### src/rtl/rgb_pkg.sv
// rgb_pkg: shared colour/sync defaults for the VGA pixel output stage
package rgb_pkg;
    localparam int COLOR_W = 8;
    localparam logic [COLOR_W-1:0] BLACK = '0;
    localparam logic [COLOR_W-1:0] TRANSP_KEY = 8'hE3;
    localparam logic SYNC_IDLE = 1'b1;
endpackage

### src/rtl/frame_blink_timer.sv
// frame_blink_timer: counts vsync falling edges and toggles blink_phase_o every BLINK_FRAMES frames
// Ports: clk, reset (sync, active-high), vsync_i (raw vsync), blink_phase_o (1 = blinking layers shown)
module frame_blink_timer
    import rgb_pkg::*;
#(
    parameter int   BLINK_FRAMES = 30,
    parameter logic SYNC_IDLE    = rgb_pkg::SYNC_IDLE
) (
    input  logic clk,
    input  logic reset,
    input  logic vsync_i,
    output logic blink_phase_o
);
    localparam int CNT_W = BLINK_FRAMES > 1 ? $clog2(BLINK_FRAMES) : 1;
    localparam logic [CNT_W-1:0] LAST = CNT_W'(BLINK_FRAMES - 1);

    logic             vsync_q;
    logic [CNT_W-1:0] cnt_q, cnt_d;
    logic             phase_q, phase_d;
    logic             tick, wrap;

    always_comb begin
        tick    = vsync_q & ~vsync_i;
        wrap    = tick && (cnt_q == LAST);
        cnt_d   = tick ? (wrap ? '0 : cnt_q + CNT_W'(1)) : cnt_q;
        phase_d = phase_q ^ wrap;
    end

    // Edge detector loads the idle level so leaving reset never fakes a tick.
    always_ff @(posedge clk) begin
        if (reset) begin
            vsync_q <= SYNC_IDLE;
            cnt_q   <= '0;
            phase_q <= 1'b1;
        end else begin
            vsync_q <= vsync_i;
            cnt_q   <= cnt_d;
            phase_q <= phase_d;
        end
    end

    assign blink_phase_o = phase_q;
endmodule

### src/rtl/rgb_layer_mux.sv
// rgb_layer_mux: two-stage priority merge of overlay layers with transparency, blink and blanking
// Ports: clk, reset (sync, active-high); video_on/hsync_in/vsync_in from the sync generator;
//        layer_color/layer_en/layer_blink per layer, bg_color fallback;
//        rgb, hsync_out, vsync_out, video_on_out all delayed by exactly 2 cycles.
module rgb_layer_mux
    import rgb_pkg::*;
#(
    parameter int                    COLOR_W      = rgb_pkg::COLOR_W,
    parameter int                    NUM_LAYERS   = 4,
    parameter logic [COLOR_W-1:0]    TRANSP_KEY   = rgb_pkg::TRANSP_KEY,
    parameter int                    BLINK_FRAMES = 30,
    parameter logic                  SYNC_IDLE    = rgb_pkg::SYNC_IDLE
) (
    input  logic                          clk,
    input  logic                          reset,
    input  logic                          video_on,
    input  logic                          hsync_in,
    input  logic                          vsync_in,
    input  logic [NUM_LAYERS*COLOR_W-1:0] layer_color,
    input  logic [NUM_LAYERS-1:0]         layer_en,
    input  logic [NUM_LAYERS-1:0]         layer_blink,
    input  logic [COLOR_W-1:0]            bg_color,
    output logic [COLOR_W-1:0]            rgb,
    output logic                          hsync_out,
    output logic                          vsync_out,
    output logic                          video_on_out
);
    logic                          von_q, hs_q, vs_q;
    logic [NUM_LAYERS*COLOR_W-1:0] color_q;
    logic [NUM_LAYERS-1:0]         en_q, blink_q;
    logic [COLOR_W-1:0]            bg_q;
    logic [COLOR_W-1:0]            sel, rgb_d, rgb_q;
    logic                          von2_q, hs2_q, vs2_q;
    logic                          blink_phase;

    frame_blink_timer #(
        .BLINK_FRAMES (BLINK_FRAMES),
        .SYNC_IDLE    (SYNC_IDLE)
    ) u_timer (
        .clk           (clk),
        .reset         (reset),
        .vsync_i       (vsync_in),
        .blink_phase_o (blink_phase)
    );

    // Walk from the highest index down so the lowest visible index is written last and wins.
    always_comb begin
        sel = bg_q;
        for (int i = NUM_LAYERS - 1; i >= 0; i--)
            if (en_q[i] && color_q[i*COLOR_W +: COLOR_W] != TRANSP_KEY && (!blink_q[i] || blink_phase))
                sel = color_q[i*COLOR_W +: COLOR_W];
        rgb_d = von_q ? sel : COLOR_W'(BLACK);
    end

    always_ff @(posedge clk) begin
        if (reset) begin
            von_q   <= 1'b0;
            hs_q    <= SYNC_IDLE;
            vs_q    <= SYNC_IDLE;
            color_q <= '0;
            en_q    <= '0;
            blink_q <= '0;
            bg_q    <= '0;
            rgb_q   <= COLOR_W'(BLACK);
            von2_q  <= 1'b0;
            hs2_q   <= SYNC_IDLE;
            vs2_q   <= SYNC_IDLE;
        end else begin
            von_q   <= video_on;
            hs_q    <= hsync_in;
            vs_q    <= vsync_in;
            color_q <= layer_color;
            en_q    <= layer_en;
            blink_q <= layer_blink;
            bg_q    <= bg_color;
            rgb_q   <= rgb_d;
            von2_q  <= von_q;
            hs2_q   <= hs_q;
            vs2_q   <= vs_q;
        end
    end

    assign rgb          = rgb_q;
    assign hsync_out    = hs2_q;
    assign vsync_out    = vs2_q;
    assign video_on_out = von2_q;
endmodule

### config.mk
export PLATFORM = ihp-sg13g2
export DESIGN_NAME = rgb_layer_mux
export DESIGN_NICKNAME = d
export VERILOG_FILES = /design/src/rtl/rgb_pkg.sv /design/src/rtl/frame_blink_timer.sv /design/src/rtl/rgb_layer_mux.sv
export SDC_FILE = /design/constraint.sdc
export NUM_CORES = 1
export LEC_CHECK = 0
export BUFFER_PORTS_ARGS = -buffer_cell sg13g2_buf_4
export CORE_ASPECT_RATIO = 1.5
export CORE_MARGIN = 20
export CORE_UTILIZATION = 58
export CTS_CLUSTER_SIZE = 5
export DETAILED_ROUTE_END_ITERATION = 12
export PLACE_DENSITY_LB_ADDON = 0.08
export SYNTH_ARGS = -nofsm -noshare
export SYNTH_HDL_FRONTEND = slang
export SYNTH_SLANG_ARGS = --single-unit
### constraint.sdc
create_clock -name clk -period 2.14 [get_ports clk]
set_input_delay 0.321 -clock clk [delete_from_list [all_inputs] [get_ports clk]]
set_output_delay 0.321 -clock clk [all_outputs]
set_load 0.05 [all_outputs]
After elaboration in Yosys (flattened, before gate mapping)
Cells that the tools add are included.
{ "totals": {"register_bits": 68, "out_inout_bits": 11, "rom_bits": 0, "n_memories": 0, "input_bits": 53, "latchBits": 0, "ram_bits": 0} }
{ "op_classes": {"n_shift": 0, "n_reduce_logical": 18, "n_eq_ne": 5, "multipliers": 0, "bitwise_logic": 4, "mux": 5, "addsub": 1, "div_mod_pow": 0, "n_lt_le_gt_ge": 0} }
{ "ops": {"columns": ["operator", "n"], "rows": [
  ["2-to-1 mux 8 bit", 4],
  ["!= test 8 bit (second input constant)", 4],
  ["logical AND 1 bit", 9],
  ["adder 5 x 1 -> 5 bit (second input constant)", 1],
  ["equality test 5 bit (second input constant)", 1],
  ["2-to-1 mux 5 bit", 1],
  ["zero test 1 bit", 4],
  ["logical OR 1 bit", 4],
  ["inverter 1 bit", 2],
  ["OR reduction 2 bit", 1],
  ["bitwise AND 1 bit", 1],
  ["XOR 1 bit", 1]
]} }

Longest topological paths before layout
Gate-level depths: netlist of run 1.
{ "depth": {"word_depth": 7, "mapped_depth": 7} }

Modules after synthesis
A second synthesis of run 1 with hierarchy kept.
{ "unflattened": {"cells_unflattened": 268, "hier_area_um2": 5307.0} }
{ "by_module_without_submodules": {"columns": ["mod", "cells_each", "seq_area_each_um2", "area_each_um2", "instances"], "rows": [
  ["rgb_layer_mux", 233, 3037.3, 4677.4, 1],
  ["frame_blink_timer", 35, 342.9, 629.6, 1]
]} }

Least setup slack after synthesis of run 1
No wires, ideal clock.
{ "synth_timing": {"kind": "input port to flip-flop", "start": "in reset", "end": "reg rgb_q[0], in the netlist rgb[0]", "setup_slack_ns": 1.025, "arrival_time_ns": 0.986, "setup_time_ns": 0.129, "path_stages": 7, "n_path_buf": 2, "required_time_ns": 2.011, "cell_sequence": "buf_2 > nor2b_1 > buf_2 > inv_1 > a221oi_1 > o21ai_1 > o21ai_1"} }
{ "synth_via": {"elab_chain_cells": 1} }
{ "synth_rtl": {"columns": ["item", "line", "source"], "rows": [
  ["start, declared", "rgb_layer_mux.sv:15", "input logic reset,"],
  ["OR reduction 2 bit (no line)", null, null],
  ["end signal, assigned", "rgb_layer_mux.sv:64", "rgb_q <= COLOR_W'(BLACK);"],
  ["end signal, assigned", "rgb_layer_mux.sv:76", "rgb_q <= rgb_d;"],
  ["end, declared", "rgb_layer_mux.sv:32", "logic [COLOR_W-1:0] sel, rgb_d, rgb_q;"]
]} }
Every way passes these cells.
A chain may end at the register's enable or synchronous reset.

Worst setup path after layout of run 1
{ "layout_timing": {"start": "reg color_q[1]", "end": "reg rgb_q[1], in the netlist rgb[1]"} }
{ "layout_via": {"elab_chain_cells": 4} }
{ "layout_rtl": {"columns": ["item", "line", "source"], "rows": [
  ["start, declared", "rgb_layer_mux.sv:29", "logic [NUM_LAYERS*COLOR_W-1:0] color_q;"],
  ["start signal, assigned", "rgb_layer_mux.sv:72", "color_q <= layer_color;"],
  ["!= test 8 bit", "rgb_layer_mux.sv:50", "if (en_q[i] && color_q[i*COLOR_W +: COLOR_W] != TRANSP_KEY && (!blink_q[i] || blink_phase))"],
  ["logical AND 1 bit (2 in a row)", "rgb_layer_mux.sv:50", null],
  ["2-to-1 mux 8 bit *", "rgb_layer_mux.sv:50", null]
]} }
Mark *: on every way between the ends. The rest lies on a longest branch, timed or not.

==> impl.org, run 1 <==
** Placed design
- The wire-length estimate of the detail-placed layout is 6.98 mm.
- Placement-stage worst setup slack :: 0.826 ns
- At the end of routability-driven placement, the weighted congestion stood at 0.506.
- Placed Instance Area :: 0.00663 mm^2
- Input and output buffers added on the ports amount to 63.

** Routing
- Via/cell ratio :: 4.95
- Vias post-DR :: 2120
- The first detailed-routing pass took 4 iterations.
- The detailed router finished its first iteration with 169 violations.
- After detailed routing, the number of remaining DRC violations is 0.
- Final ANT Viol Nets :: 0
- Wires add up to 8.72 mm.
- After detailed routing, the average wire length per cell comes to between 20 and 25 um.

** Floorplanning
- For this configuration, the core starts out at a cell density of 0.596.
- The floorplan has 30 rows.
- Die Y-Extent :: 156 um
- Number of top-level pins :: 64
- Core area :: 0.00876 mm^2
- Tap insertion was completed with 0 tapcells.
- In this run the horizontal extent of the chip is between 100 and 150 um.
- The floorplan step defined a die boundary enclosing 0.0184 mm^2.

** Power and ir drop
- Of the total power, the clock network draws 0.322.
- Power spread over the standard cell area amounts to approximately 400 mW/mm^2.
- Across the VDD grid, the largest voltage drop is 0.00486 V.
- Of the total power, combinational logic draws 0.058.
- The analysis attributes to net switching a power of approximately 440 uW.
- In this run the static leakage power is between 150 and 200 nW.
- Flop pwr share :: 0.620
- Of the total power, the share spent switching nets is 0.153.
- Internal power consumption :: 2.44 mW

** Worst setup path
- Critical path's largest stage delay :: 0.39 ns
- Endpoint arrival time on the critical path :: 1.54 ns
- Series of cell instances along the critical path :: nor2b_1 > nand4_1 > a221oi_1 > o21ai_1 > o21ai_1
- CP Launch Type :: flip-flop
- Reg2Reg Launch Point :: color_q[1]$_SDFF_PP0_
- The cell that appears most often on the critical path is sg13g2_o21ai_1.
- Kind of cell adding the most delay to the critical path :: compound AO/OA/AOI/OAI gates
- Number of cells on the worst reg-to-reg path :: 5
- Register-to-register setup slack :: 0.80 ns
- Max stage delay cell, worst path :: sg13g2_a221oi_1
- Of all nets on the critical path, the largest fanout is 8.
- Data on the critical path is required at its endpoint by 2.34 ns.
- Crit path buf inv count :: 0
- CP Class :: reg -> reg
- CP endpoint kind :: flip-flop
- The endpoint identified for the worst register-to-register timing path is rgb[1]$_SDFF_PP0_.

** Timing
- Measured against its own limit, the worst slew margin works out to 0.861.
- Highest clock rate :: 748 MHz
- Setup total negative slack on the finished layout was measured at 0 ns.
- Setup repair after global routing left no endpoint under its margin.
- Clock Skews :: approximately 0.0033 ns
- The final-report hold violation count is 0.
- The number of max-slew violations in the final report came to 0.
- Worst Tran Pin Value :: 0.348 ns
- Setup ws final :: 0.804 ns
- Max-fanout violation count :: 1
- Fin crit period :: around 1.3 ns
- Finish-stage setup viols :: 0
- Period utilisation layout :: 0.624

** Hold path
- HP Class :: in -> reg
- Sink of the worst hold path :: bg_q[1]$_SDFF_PP0_
- The worst hold path passes through 2 cells.
- Hold path startpoint :: bg_color[1]

** Clock tree
- The H-tree was split into 4 levels.
- TritonCTS Sinks :: 68
- After clock tree synthesis, the repair step resized 0 gates.
- The clock reaches the later pin of the worst-skew pair after 0.33 ns.
- Clock buffer count from CTS :: 17
- In this run the deepest clock path goes through 2 buffers.
- TritonCTS built the clock tree.
- After clock tree synthesis, the setup repair step added 0 buffers.
- The root buffer cell chosen for the clock tree is sg13g2_buf_4.
- Clock-pin slew was measured on the worst setup and hold paths at 0.03 ns.
- In this run, post-CTS hold repair placed 0 buffers.

** Synthesis
- Most common flop cell mapped by yosys :: sg13g2_dfrbpq_1
- Cell variety after synth :: 25
- Summing every instance area after synthesis gives between 0.005 and 0.006 mm^2.
- The commonest cells after synthesis are 68 x sg13g2_dfrbpq_1, 56 x sg13g2_nor2b_1, 22 x sg13g2_o21ai_1.
- After synthesis, the cell types taking the most area are sg13g2_dfrbpq_1 64%, sg13g2_nor2b_1 9.7%, sg13g2_a221oi_1 4.2%.
- Yosys instantiated no cell more often than sg13g2_dfrbpq_1.
- Of the post-synthesis cell area, the dominant cell type holds 0.638.
- Post-synthesis instance total :: 267
- For this run, the register share of the synthesized area comes to 0.638.
- Post-synthesis sequential element count :: 68
- The synthesized design spends more area on one cell type than any other, namely sg13g2_dfrbpq_1.
- Per-instance average area after synthesis :: 19.6 um^2
- For this run, the number of Yosys warnings is 1.

** Finish
- The layout has 370 filler cells.
- Final-stage net count :: 471
- Fraction of layout cells with a size suffix above 1 :: 0.192
- Number of antenna repair diodes :: 0
- Register cell area after layout :: 0.00333 mm^2
- Synth-to-layout area growth :: 35.6%
- Multi-input gate area in the final layout :: 0.00175 mm^2
- Final std cell area, no fill :: between 0.007 and 0.008 mm^2

** Global route
- Total global routing track utilization :: 0.0707
- The initial antenna violation count came to 0.
- Summed over all layers, the global routing overflow is 0.
- Vias in the first global route :: 2121
- Largest net degree at the start of global routing :: 17
- Wire length of the first global-routing pass :: 13.7 mm

** Status
- The run finished, with violations left.
- The final reports fail on max-fanout violations.

** Run
- The tool flagged a number of max-cap violations equal to 0.
## logic make-up after synthesis
logic type / Yosys count / share of synthesized area
AO/OA/AOI/OAI: 47 / 0.0973
XOR/XNOR: 2 / 0.00556
buffers and inverters: 18 / 0.0261
flip-flops: 68 / 0.638
other: 1 / 0.00139
AND/OR/NAND/NOR: 131 / 0.232
## worst max-delay path by stage
stage	to	from	cells after the start	slack, ns
2_1_floorplan	rgb[0]$_SDFF_PP0_	reset	7	1.03
3_3_place_gp	rgb[1]$_SDFF_PP0_	color_q[1]$_SDFF_PP0_	5	0.89
3_5_place_dp	rgb[1]$_SDFF_PP0_	color_q[1]$_SDFF_PP0_	5	0.83
4_1_cts	rgb[1]$_SDFF_PP0_	color_q[1]$_SDFF_PP0_	5	0.82
5_1_grt	rgb[0]$_SDFF_PP0_	color_q[1]$_SDFF_PP0_	5	0.66
6_report	rgb[1]$_SDFF_PP0_	color_q[1]$_SDFF_PP0_	5	0.80
## layout by cell type, fill, tap and decap left out
cell type and n:
sg13g2_a221oi_1 15, sg13g2_buf_1 16, sg13g2_and4_1 1, sg13g2_nand2_1 6, sg13g2_and3_1 6, sg13g2_o21ai_1 22
sg13g2_nand3_1 12, sg13g2_or4_1 1, sg13g2_nand2_2 1, sg13g2_nand2b_1 5, sg13g2_nand4_1 3, sg13g2_tiehi 68
sg13g2_buf_8 16, sg13g2_dfrbpq_1 68, sg13g2_a21oi_1 10, sg13g2_nand3b_1 1, sg13g2_nor2_1 8, sg13g2_nand2b_2 1
sg13g2_or2_1 5, sg13g2_nor3_1 4, sg13g2_and2_1 21, sg13g2_buf_4 64, sg13g2_xnor2_1 2, sg13g2_nor2b_1 56
sg13g2_inv_1 16
## worst register-to-register path, delay by kind of cell (launching register included)
family / cells / stage delay, ns
compound gates: 3 / 0.60
flops: 1 / 0.18
simple gates: 2 / 0.43
## power by group through the flow
stage	Sequential [mW]	Combinational [mW]	Clock [mW]
final	1.78	0.166	0.927
after CTS	1.78	0.165	0.944
after global routing	1.79	0.183	0.997
after global placement	1.80	0.162	0
after detailed placement	1.80	0.164	0
after floorplan	1.80	0.0819	0
## state kept, by name (all words and copies together) (netlist names), 4 cells and up
name,count
u_timer.cnt_q,5
blink_q,4
bg_q,8
en_q,4
color_q,32
rgb,8
## layout make-up
cell class	count	share of cell area
clock inverter	12	0.00922
tie	68	0.0697
clock buffer	17	0.0553
timing repair buffer	79	0.145
inverter	4	0.00307
sequential	68	0.470
multi-input combinational	180	0.247
## per-stage QoR
stage / instances / total power, mW / util / hold WS [ns]
2_1_floorplan: 334 / 1.89 / - / 0.266
3_3_place_gp: 399 / 1.96 / 0.756 / 0.268
3_5_place_dp: 399 / 1.96 / 0.756 / 0.275
4_1_cts: 428 / 2.89 / 0.808 / 0.131
5_1_grt: 428 / 2.97 / 0.808 / 0.115
6_report: 428 / 2.88 / 0.808 / 0.142
## routing by layer
| metal | up-vias | global-route usage | routed length [um] |
|---|---|---|---|
| Metal2 | 850 | 0.212 | 5330 |
| Metal5 | - | 0 | 0 |
| Metal4 | 0 | 0 | 317 |
| Metal1 | 1210 | - | - |
| Metal3 | 60 | 0.0880 | 3070 |
Power figures use the tool's default switching activity.
==> run 2: changes to the inputs <==
CORE_UTILIZATION = 54   (was 58)
clock period = 1.35 ns   (was 2.14 ns; I/O delays follow)
==> run 2 against run 1 <==
Net effect: the flow still finishes with violations (max-fanout violations); largest cell class unchanged; register-to-register slack worse by 0.68 ns; combinational power up 81%; via count up 5.0%; sequential power up 59%; cell count rose by 4.7%; non-clock buffer count rose by 20; fmax increased by 9.0%; sequential share of layout area down 2.0 points.
==> impl.org, run 2 (synthesis results as in run 1) <==
** Status
- The run finished, with violations left.
- The checks that failed: max-fanout violations.

** Worst setup path
- The setup path with the least slack is of type reg -> reg.
- CP endpoint kind :: flip-flop
- Data required, critical path :: 1.55 ns (-0.79 ns)
- STA classifies the critical path startpoint as a flip-flop.
- Endpoint arrival time on the critical path :: 1.42 ns (-0.12 ns)
- Largest fanout on the critical path :: 8 (unchanged)

** Power and ir drop
- The total power divided by cell area came to 621 mW/mm^2 (+53%).
- Total Power :: 4.59 mW (+60%)
- The static power due to leakage is 176 nW (+14%).
- The maximum vdd ir drop came to 0.00458 V (-5.8%).

** Routing
- The via total after detailed routing was 2226 (+5.0%).
- The detail-routed via count per cell was 4.97 (+0.31%).
- Residual DRC :: 0 (unchanged)
- The post-route Metal2 wirelength is 5.38 mm (+0.83%).
- The count of antenna-violating nets left after detailed routing was 0 (unchanged).
- The DRC violation total after the first TritonRoute iteration came to 94 (-44%).
- The detailed-route wire length is 9.03 mm (+3.6%).
- The wire length on Metal4 came to 393 um (+24%).
- Detailed-routed wire length on Metal3 :: 3.26 mm (+6.3%)
- The number of optimization iterations in the first detailed-route pass is 5 (+1).
- Average wire length per cell after detail routing :: 20.2 um (-1.0%)

** Clock tree
- The CTS buffer count was 17 (unchanged).
- Root buffer cell :: sg13g2_buf_4
- The maximum clock path buffer count was 2 (unchanged).
- Clock transition at the register clock pins on the worst setup and hold paths after CTS :: 0.03 ns (about the same)
- Clock tree from TritonCTS :: built
- The insertion delay of the later-clocked pin in the worst-skew pair came to 0.33 ns (about the same).
- Post-cts sizing count :: 0 (unchanged)
- H-tree levels :: 4 (unchanged)
- TritonCTS Sinks :: 68 (unchanged)

** Placed design
- Post-DP HPWL :: 7.16 mm (+2.7%)
- The number of input and output port buffers inserted was 63 (unchanged).
- Placement-stage worst setup slack :: 0.106 ns (-0.719 ns)
- DP Cell Count :: 400 (+0.25%)
- The placer congestion estimate is 0.497 (-1.8%).

** Finish
- The number of diodes added for antenna fixing was 0 (unchanged).
- The number of flip-flops under the largest register name was 32 (unchanged).
- The count of nets after finishing was 491 (+4.2%).
- Largest register by flop count :: color_q
- Fraction of layout cells with a size suffix above 1 :: 0.188 (-0.00409)
- Fill cell instance count of the final layout :: 394 (+6.5%)
- Leading cell types in the layout, fill and taps excluded :: 68 x sg13g2_dfrbpq_1, 68 x sg13g2_tiehi, 64 x sg13g2_buf_4
- Synth-to-layout area growth :: 41.6%
- The filler-free cell count of the finished design came to 448 (+4.7%).

** Timing
- The clock period minus worst slack was 1.23 ns (-0.110 ns).
- The final-report hold violation count is 0 (unchanged).
- Setup repair after global routing missed its margin :: no
- Worst Tran Pin Value :: 0.316 ns (-0.0319 ns)
- Max-fanout violation count :: 1 (unchanged)
- The worst hold slack came to 0.0228 ns (-0.119 ns).
- Worst-case headroom to the max-slew limit :: 0.874 (+0.0127)
- Highest clock rate :: 815 MHz (+9.0%)
- Finish-stage setup viols :: 0 (unchanged)
- Setup ws final :: 0.124 ns (-0.680 ns)
- The sum of negative setup slack is 0 ns (unchanged).
- The share of the clock period used by the worst path after layout was 0.908 (+0.284).
- Max-slew violation count :: 0 (unchanged)
- The worst clock skew is 0.00353 ns (+0.000251 ns).

** Floorplanning
- X dimension of the die :: 120 um (+2.4%)
- The number of ports placed on the die boundary is 64 (unchanged).
- The total number of tap cells is 0 (unchanged).
- Starting density of the core :: 0.559 (-0.0366)
- Core area :: 0.00934 mm^2 (+6.5%)
- Number of standard-cell rows in the floorplan :: 31 (+3.3%)
- Total Die Area :: 0.0193 mm^2 (+5.2%)
- The height of the die is 160 um (+2.7%).

** Run
- The number of max-cap violations came to 0 (unchanged).

** Global route
- The initial antenna violation count was 0 (unchanged).
- Vias in the first global route :: 2217 (+4.5%)
- Largest net degree at the start of global routing :: 17 (unchanged)
- The total routing resource utilization after global routing was 0.0692 (-0.00142).
- The global-route congestion overflow total was 0 (unchanged).
- The global-route wire length before repair came to 14.0 mm (+2.3%).

** Hold path
- HP Class :: in -> reg
[run 2: cell types whose count changed in the layout (fill, tap and decap cells not counted)]
| cell | change |
|---|---|
| sg13g2_dlygate4sd3_1 | +18 |
| sg13g2_buf_2 | +2 |
[run 2: layer usage]
| metal | GRT usage | vias to the layer above | part of all wire |
|---|---|---|---|
| Metal5 | 0 | - | 0 |
| Metal4 | 0.00339 | 0 | 0.044 |
| Metal3 | 0.0913 | 57 | 0.36 |
| Metal2 | 0.194 | 921 | 0.60 |
| Metal1 | - | 1248 | - |
[run 2: final timing paths]
| kind | slack, ns | endpoint | start | depth (start not counted) |
|---|---|---|---|---|
| setup / recovery | 0.12 | rgb[0]$_SDFF_PP0_ | color_q[1]$_SDFF_PP0_ | 6 |
| hold / removal | 0.02 | blink_q[2]$_SDFF_PP0_ | reset | 2 |
| setup reg to reg | 0.12 | rgb[0]$_SDFF_PP0_ | color_q[1]$_SDFF_PP0_ | 6 |
| hold reg to reg | 0.29 | hsync_out$_SDFF_PP1_ | hs_q$_SDFF_PP1_ | 1 |
[run 2: worst max-delay path, stage by stage (launching register included)]
cell and delay (ns):
sg13g2_dfrbpq_1 0.19, sg13g2_nor2b_1 0.11, sg13g2_nand4_1 0.26, sg13g2_buf_1 0.20
sg13g2_a221oi_1 0.18, sg13g2_o21ai_1 0.12, sg13g2_o21ai_1 0.05
[run 2: cell type report]
type | count | area [um^2] | area share
Timing Repair Buffer | 99 | 1340 | 0.182
Clock buffer | 17 | 392 | 0.0530
Sequential cell | 68 | 3330 | 0.450
Inverter | 4 | 21.8 | 0.00294
Clock inverter | 12 | 65.3 | 0.00883
Tie cell | 68 | 494 | 0.0667
Multi-Input combinational cell | 180 | 1750 | 0.237
[run 2: power by group]
group / total (mW) / internal, mW / switching (mW)
sequential: 2.83 / 2.80 / 0.0255
clock: 1.47 / 0.917 / 0.551
combinational: 0.300 / 0.175 / 0.125
total: 4.59 / 3.89 / 0.701
[run 2: what timing repair did]
item / in CTS / in global routing
endpoints found under the setup margin: 0 / 3
setup buffers: 0 / 1
hold endpoints to repair: 0 / 18
hold buffers: 0 / 18
[run 2: metrics by stage]
step,util,cell area [um^2]
4_1_cts,0.760,7090
6_report,0.792,7400
2_1_floorplan,-,5710
3_5_place_dp,0.711,6640
3_3_place_gp,0.711,6640
5_1_grt,0.792,7400
==> run 3: changes to the inputs <==
ABC_AREA = 1   (was not set)
==> run 3 against run 2 <==
Net effect: the run still ends with max-fanout violations unresolved; cell count is 7.8% higher; combinational power is 22% higher; worst hold slack hardly changed; count of clock-buffer cells in the layout stayed put; synthesized area hardly changed; non-clock buffer count is 19 higher; register-to-register slack better by 0.12 ns; die area hardly changed; largest power group unchanged.
==> impl.org, run 3 <==
** Status
- The flow ran to the end, but the final reports show violations.
- Violations in the final reports :: max-fanout violations

** Floorplanning
- The height of the die was 160 um (about the same).
- The floorplan die area is 0.0193 mm^2 (about the same).
- Inserted tap cell count :: 0 (unchanged)
- Number of standard-cell rows in the floorplan :: 31 (unchanged)
- Core area :: 0.00934 mm^2 (unchanged)
- X dimension of the die :: 120 um (about the same)
- Number of top-level pins :: 64 (unchanged)
- The starting utilization of the core area was 0.559 (about the same).

** Global route
- Congestion Overflow GR :: 0 (unchanged)
- Wire length of the first global-routing pass :: 13.8 mm (-1.6%)
- The pin count of the biggest net entering global routing is 17 (unchanged).
- Number of antenna violations at the first check in global routing :: 0 (unchanged)
- Total global routing track utilization :: 0.0694 (+0.000213)
- The via count of the first global-routing pass was 2144 (-3.3%).

** Routing
- The count of antenna-violating nets left after detailed routing is 0 (unchanged).
- Detailed-routed wire length on Metal3 :: 3.34 mm (+2.4%)
- Overall routed net length :: 9.58 mm (+6.0%)
- The post-route Metal2 wirelength is 6.01 mm (+12%).
- Average wire length per cell after detail routing :: 19.8 um (-1.6%)
- The wire length on Metal4 was 227 um (-42%).
- The DRC violation total after the first TritonRoute iteration came to 94 (unchanged).
- Number of iterations in the first detailed-routing pass :: 4 (-1)
- Via/cell ratio :: 4.53 (-8.9%)
- The via total after detailed routing was 2186 (-1.8%).
- The post-detailed-route DRC marker count is 0 (unchanged).

** Timing
- Max-slew violation count :: 0 (unchanged)
- Worst hold-check slack :: 0.0233 ns (+0.000484 ns)
- The number of failing setup endpoints in the final timing report came to 0 (unchanged).
- Worst Tran Pin Value :: 0.193 ns (-0.124 ns)
- The worst clock skew was 0.00465 ns (+0.00112 ns).
- Period utilisation layout :: 0.817 (-0.0915)
- Count of endpoints failing hold in the final timing report :: 0 (unchanged)
- The number of max-fanout violations in the final report is 1 (unchanged).
- Worst-case headroom to the max-slew limit :: 0.923 (+0.0493)
- The sum of negative setup slack was 0 ns (unchanged).
- The achievable clock frequency came to 907 MHz (+11%).
- Setup repair after global routing left no endpoint under its margin.
- Fin crit period :: 1.10 ns (-0.123 ns)

** Clock tree
- The root buffer cell chosen for the clock tree is sg13g2_buf_4.
- TritonCTS Sinks :: 68 (unchanged)
- Clock transition at the register clock pins on the worst setup and hold paths after CTS :: 0.03 ns (about the same)
- Clock buffer count from CTS :: 17 (unchanged)
- The number of cells upsized or downsized after cts came to 0 (unchanged).
- CTS max path bufs :: 2 (unchanged)
- Insertion delay to the later sink of the worst-skew pair :: 0.33 ns (about the same)
- The deepest level of the CTS H-tree came to 4 (unchanged).
- Clock tree from TritonCTS :: built
- Post-CTS repair timing setup buffer count :: 0 (unchanged)

** Worst setup path
- STA classifies the critical path endpoint as a flip-flop.
- The critical path required time was 1.55 ns (about the same).
- By startpoint and endpoint, the worst setup path is classified as reg -> reg.
- The data arrival time of the critical path was 1.31 ns (-0.11 ns).
- Largest fanout on the critical path :: 8 (unchanged)
- STA classifies the critical path startpoint as a flip-flop.

** Placed design
- Final estimated routing congestion in global placement :: 0.523 (+5.2%)
- DP Cell Count :: 414 (+3.5%)
- The half-perimeter wire length after placement is 7.22 mm (+0.83%).
- The number of input and output port buffers inserted is 63 (unchanged).
- The total placed instance area is 0.00663 mm^2 (about the same).

** Finish
- The filler-free cell count of the finished design came to 483 (+7.8%).
- The number of diodes added for antenna fixing came to 0 (unchanged).
- Compared with the post-synthesis result, the final layout area differs by 48.3%.
- Largest register by flop count :: color_q
- The number of flip-flops under the largest register name was 32 (unchanged).
- The final instance area is 0.00774 mm^2 (+4.7%).
- In the layout the commonest cells are 68 x sg13g2_dfrbpq_1, 68 x sg13g2_tiehi, 64 x sg13g2_buf_4.
- Fraction of layout cells with a size suffix above 1 :: 0.228 (+0.0402)
- The count of nets after finishing came to 526 (+7.1%).

** Synthesis
- The mean instance size in the synthesized netlist is 18.8 um^2 (-4.0%).
- Area share of the largest cell type after synthesis :: 0.638 (about the same)
- Post-synthesis instance total :: 278 (+4.1%)
- Main area contributors after synthesis :: sg13g2_dfrbpq_1 64%, sg13g2_nor2b_1 11%, sg13g2_nand2_1 4.0%
- Dominant cell type by area after synthesis :: sg13g2_dfrbpq_1
- Post-Synthesis Cell Area :: 0.00522 mm^2 (about the same)
- Fraction of the yosys area taken by sequential cells :: 0.638 (about the same)
- Yosys warning total :: 1 (unchanged)
- Most common flop cell mapped by yosys :: sg13g2_dfrbpq_1
- The synthesized flop and latch total came to 68 (unchanged).
- Sorting the synthesized cells by how often they occur yields 68 x sg13g2_dfrbpq_1, 61 x sg13g2_nor2b_1, 29 x sg13g2_nand2_1.
- Cell variety after synth :: 23 (-8.0%)
- Yosys instantiated no cell more often than sg13g2_dfrbpq_1.

** Hold path
- HP Class :: in -> reg

** Power and ir drop
- The total power divided by cell area is 602 mW/mm^2 (-3.1%).
- The static power due to leakage came to 167 nW (-4.7%).
- The maximum vdd ir drop is 0.00578 V (+26%).
- The total power draw is 4.66 mW (+1.4%).

** Run
- The number of max-cap violations is 0 (unchanged).
## run 3: path summary, 6_finish.rpt
path | from | endpoint | slack, ns | cells after the start
worst min register to register | u_timer.cnt_q[4]$_SDFFE_PP0P_ | u_timer.cnt_q[4]$_SDFFE_PP0P_ | 0.27 | 1
worst max register to register | color_q[18]$_SDFF_PP0_ | rgb[7]$_SDFF_PP0_ | 0.25 | 9
worst max-delay path | color_q[18]$_SDFF_PP0_ | rgb[7]$_SDFF_PP0_ | 0.25 | 9
worst min-delay path | layer_color[9] | color_q[9]$_SDFF_PP0_ | 0.02 | 2
## run 3: per-stage QoR
stage / worst slack (ns) / utilization
5_1_grt: 0.0720 / 0.829
2_1_floorplan: 0.517 / -
6_report: 0.247 / 0.829
3_3_place_gp: 0.240 / 0.710
4_1_cts: 0.218 / 0.759
3_5_place_dp: 0.238 / 0.710
## run 3: power by group
| group | internal (mW) | total [mW] | switching, mW |
|---|---|---|---|
| logic | 0.217 | 0.367 | 0.150 |
| clock network | 0.919 | 1.47 | 0.549 |
| registers | 2.80 | 2.83 | 0.0265 |
| total | 3.94 | 4.66 | 0.725 |
## run 3: kinds of logic (layout without fill, tap and decap cells)
| kind of cell | after synthesis | after routing | share of synthesized area |
|---|---|---|---|
| simple gates | 156 | 156 | 0.267 |
| flops | 68 | 68 | 0.638 |
| compound gates | 28 | 28 | 0.0539 |
| buf+inv | 24 | 162 | 0.0365 |
| other cells | 1 | 68 | 0.00139 |
| xor+xnor | 1 | 1 | 0.00278 |
## run 3: repair_timing
item,CTS,global route
endpoints found under the setup margin,0,0
hold buffers,0,40
hold endpoints to repair,0,40
## run 3: metal layers
metal	part of all wire	global-route usage	vias to the layer above
Metal1	-	-	1270
Metal2	0.63	0.202	890
Metal3	0.35	0.0883	26
Metal4	0.024	0	0
Metal5	0	0	-
## run 3: area by class of cell
| class | count | area, um^2 |
|---|---|---|
| Clock inverter | 12 | 65.3 |
| Clock buffer | 17 | 392 |
| Fill cell | 342 | 1590 |
| Timing Repair Buffer | 118 | 1680 |
| Inverter | 15 | 92.5 |
| Tie cell | 68 | 494 |
| Sequential cell | 68 | 3330 |
| Multi-Input combinational cell | 185 | 1690 |
## run 3: critical path, stage by stage, from the launching register on
cell and delay, ns:
sg13g2_dfrbpq_1 0.18, sg13g2_nand2b_1 0.09, sg13g2_nor2_2 0.07, sg13g2_nand2_2 0.07
sg13g2_nand2_2 0.08, sg13g2_buf_1 0.17, sg13g2_nor2_1 0.07, sg13g2_nor2b_1 0.06
sg13g2_nand2_1 0.09, sg13g2_a21oi_1 0.09
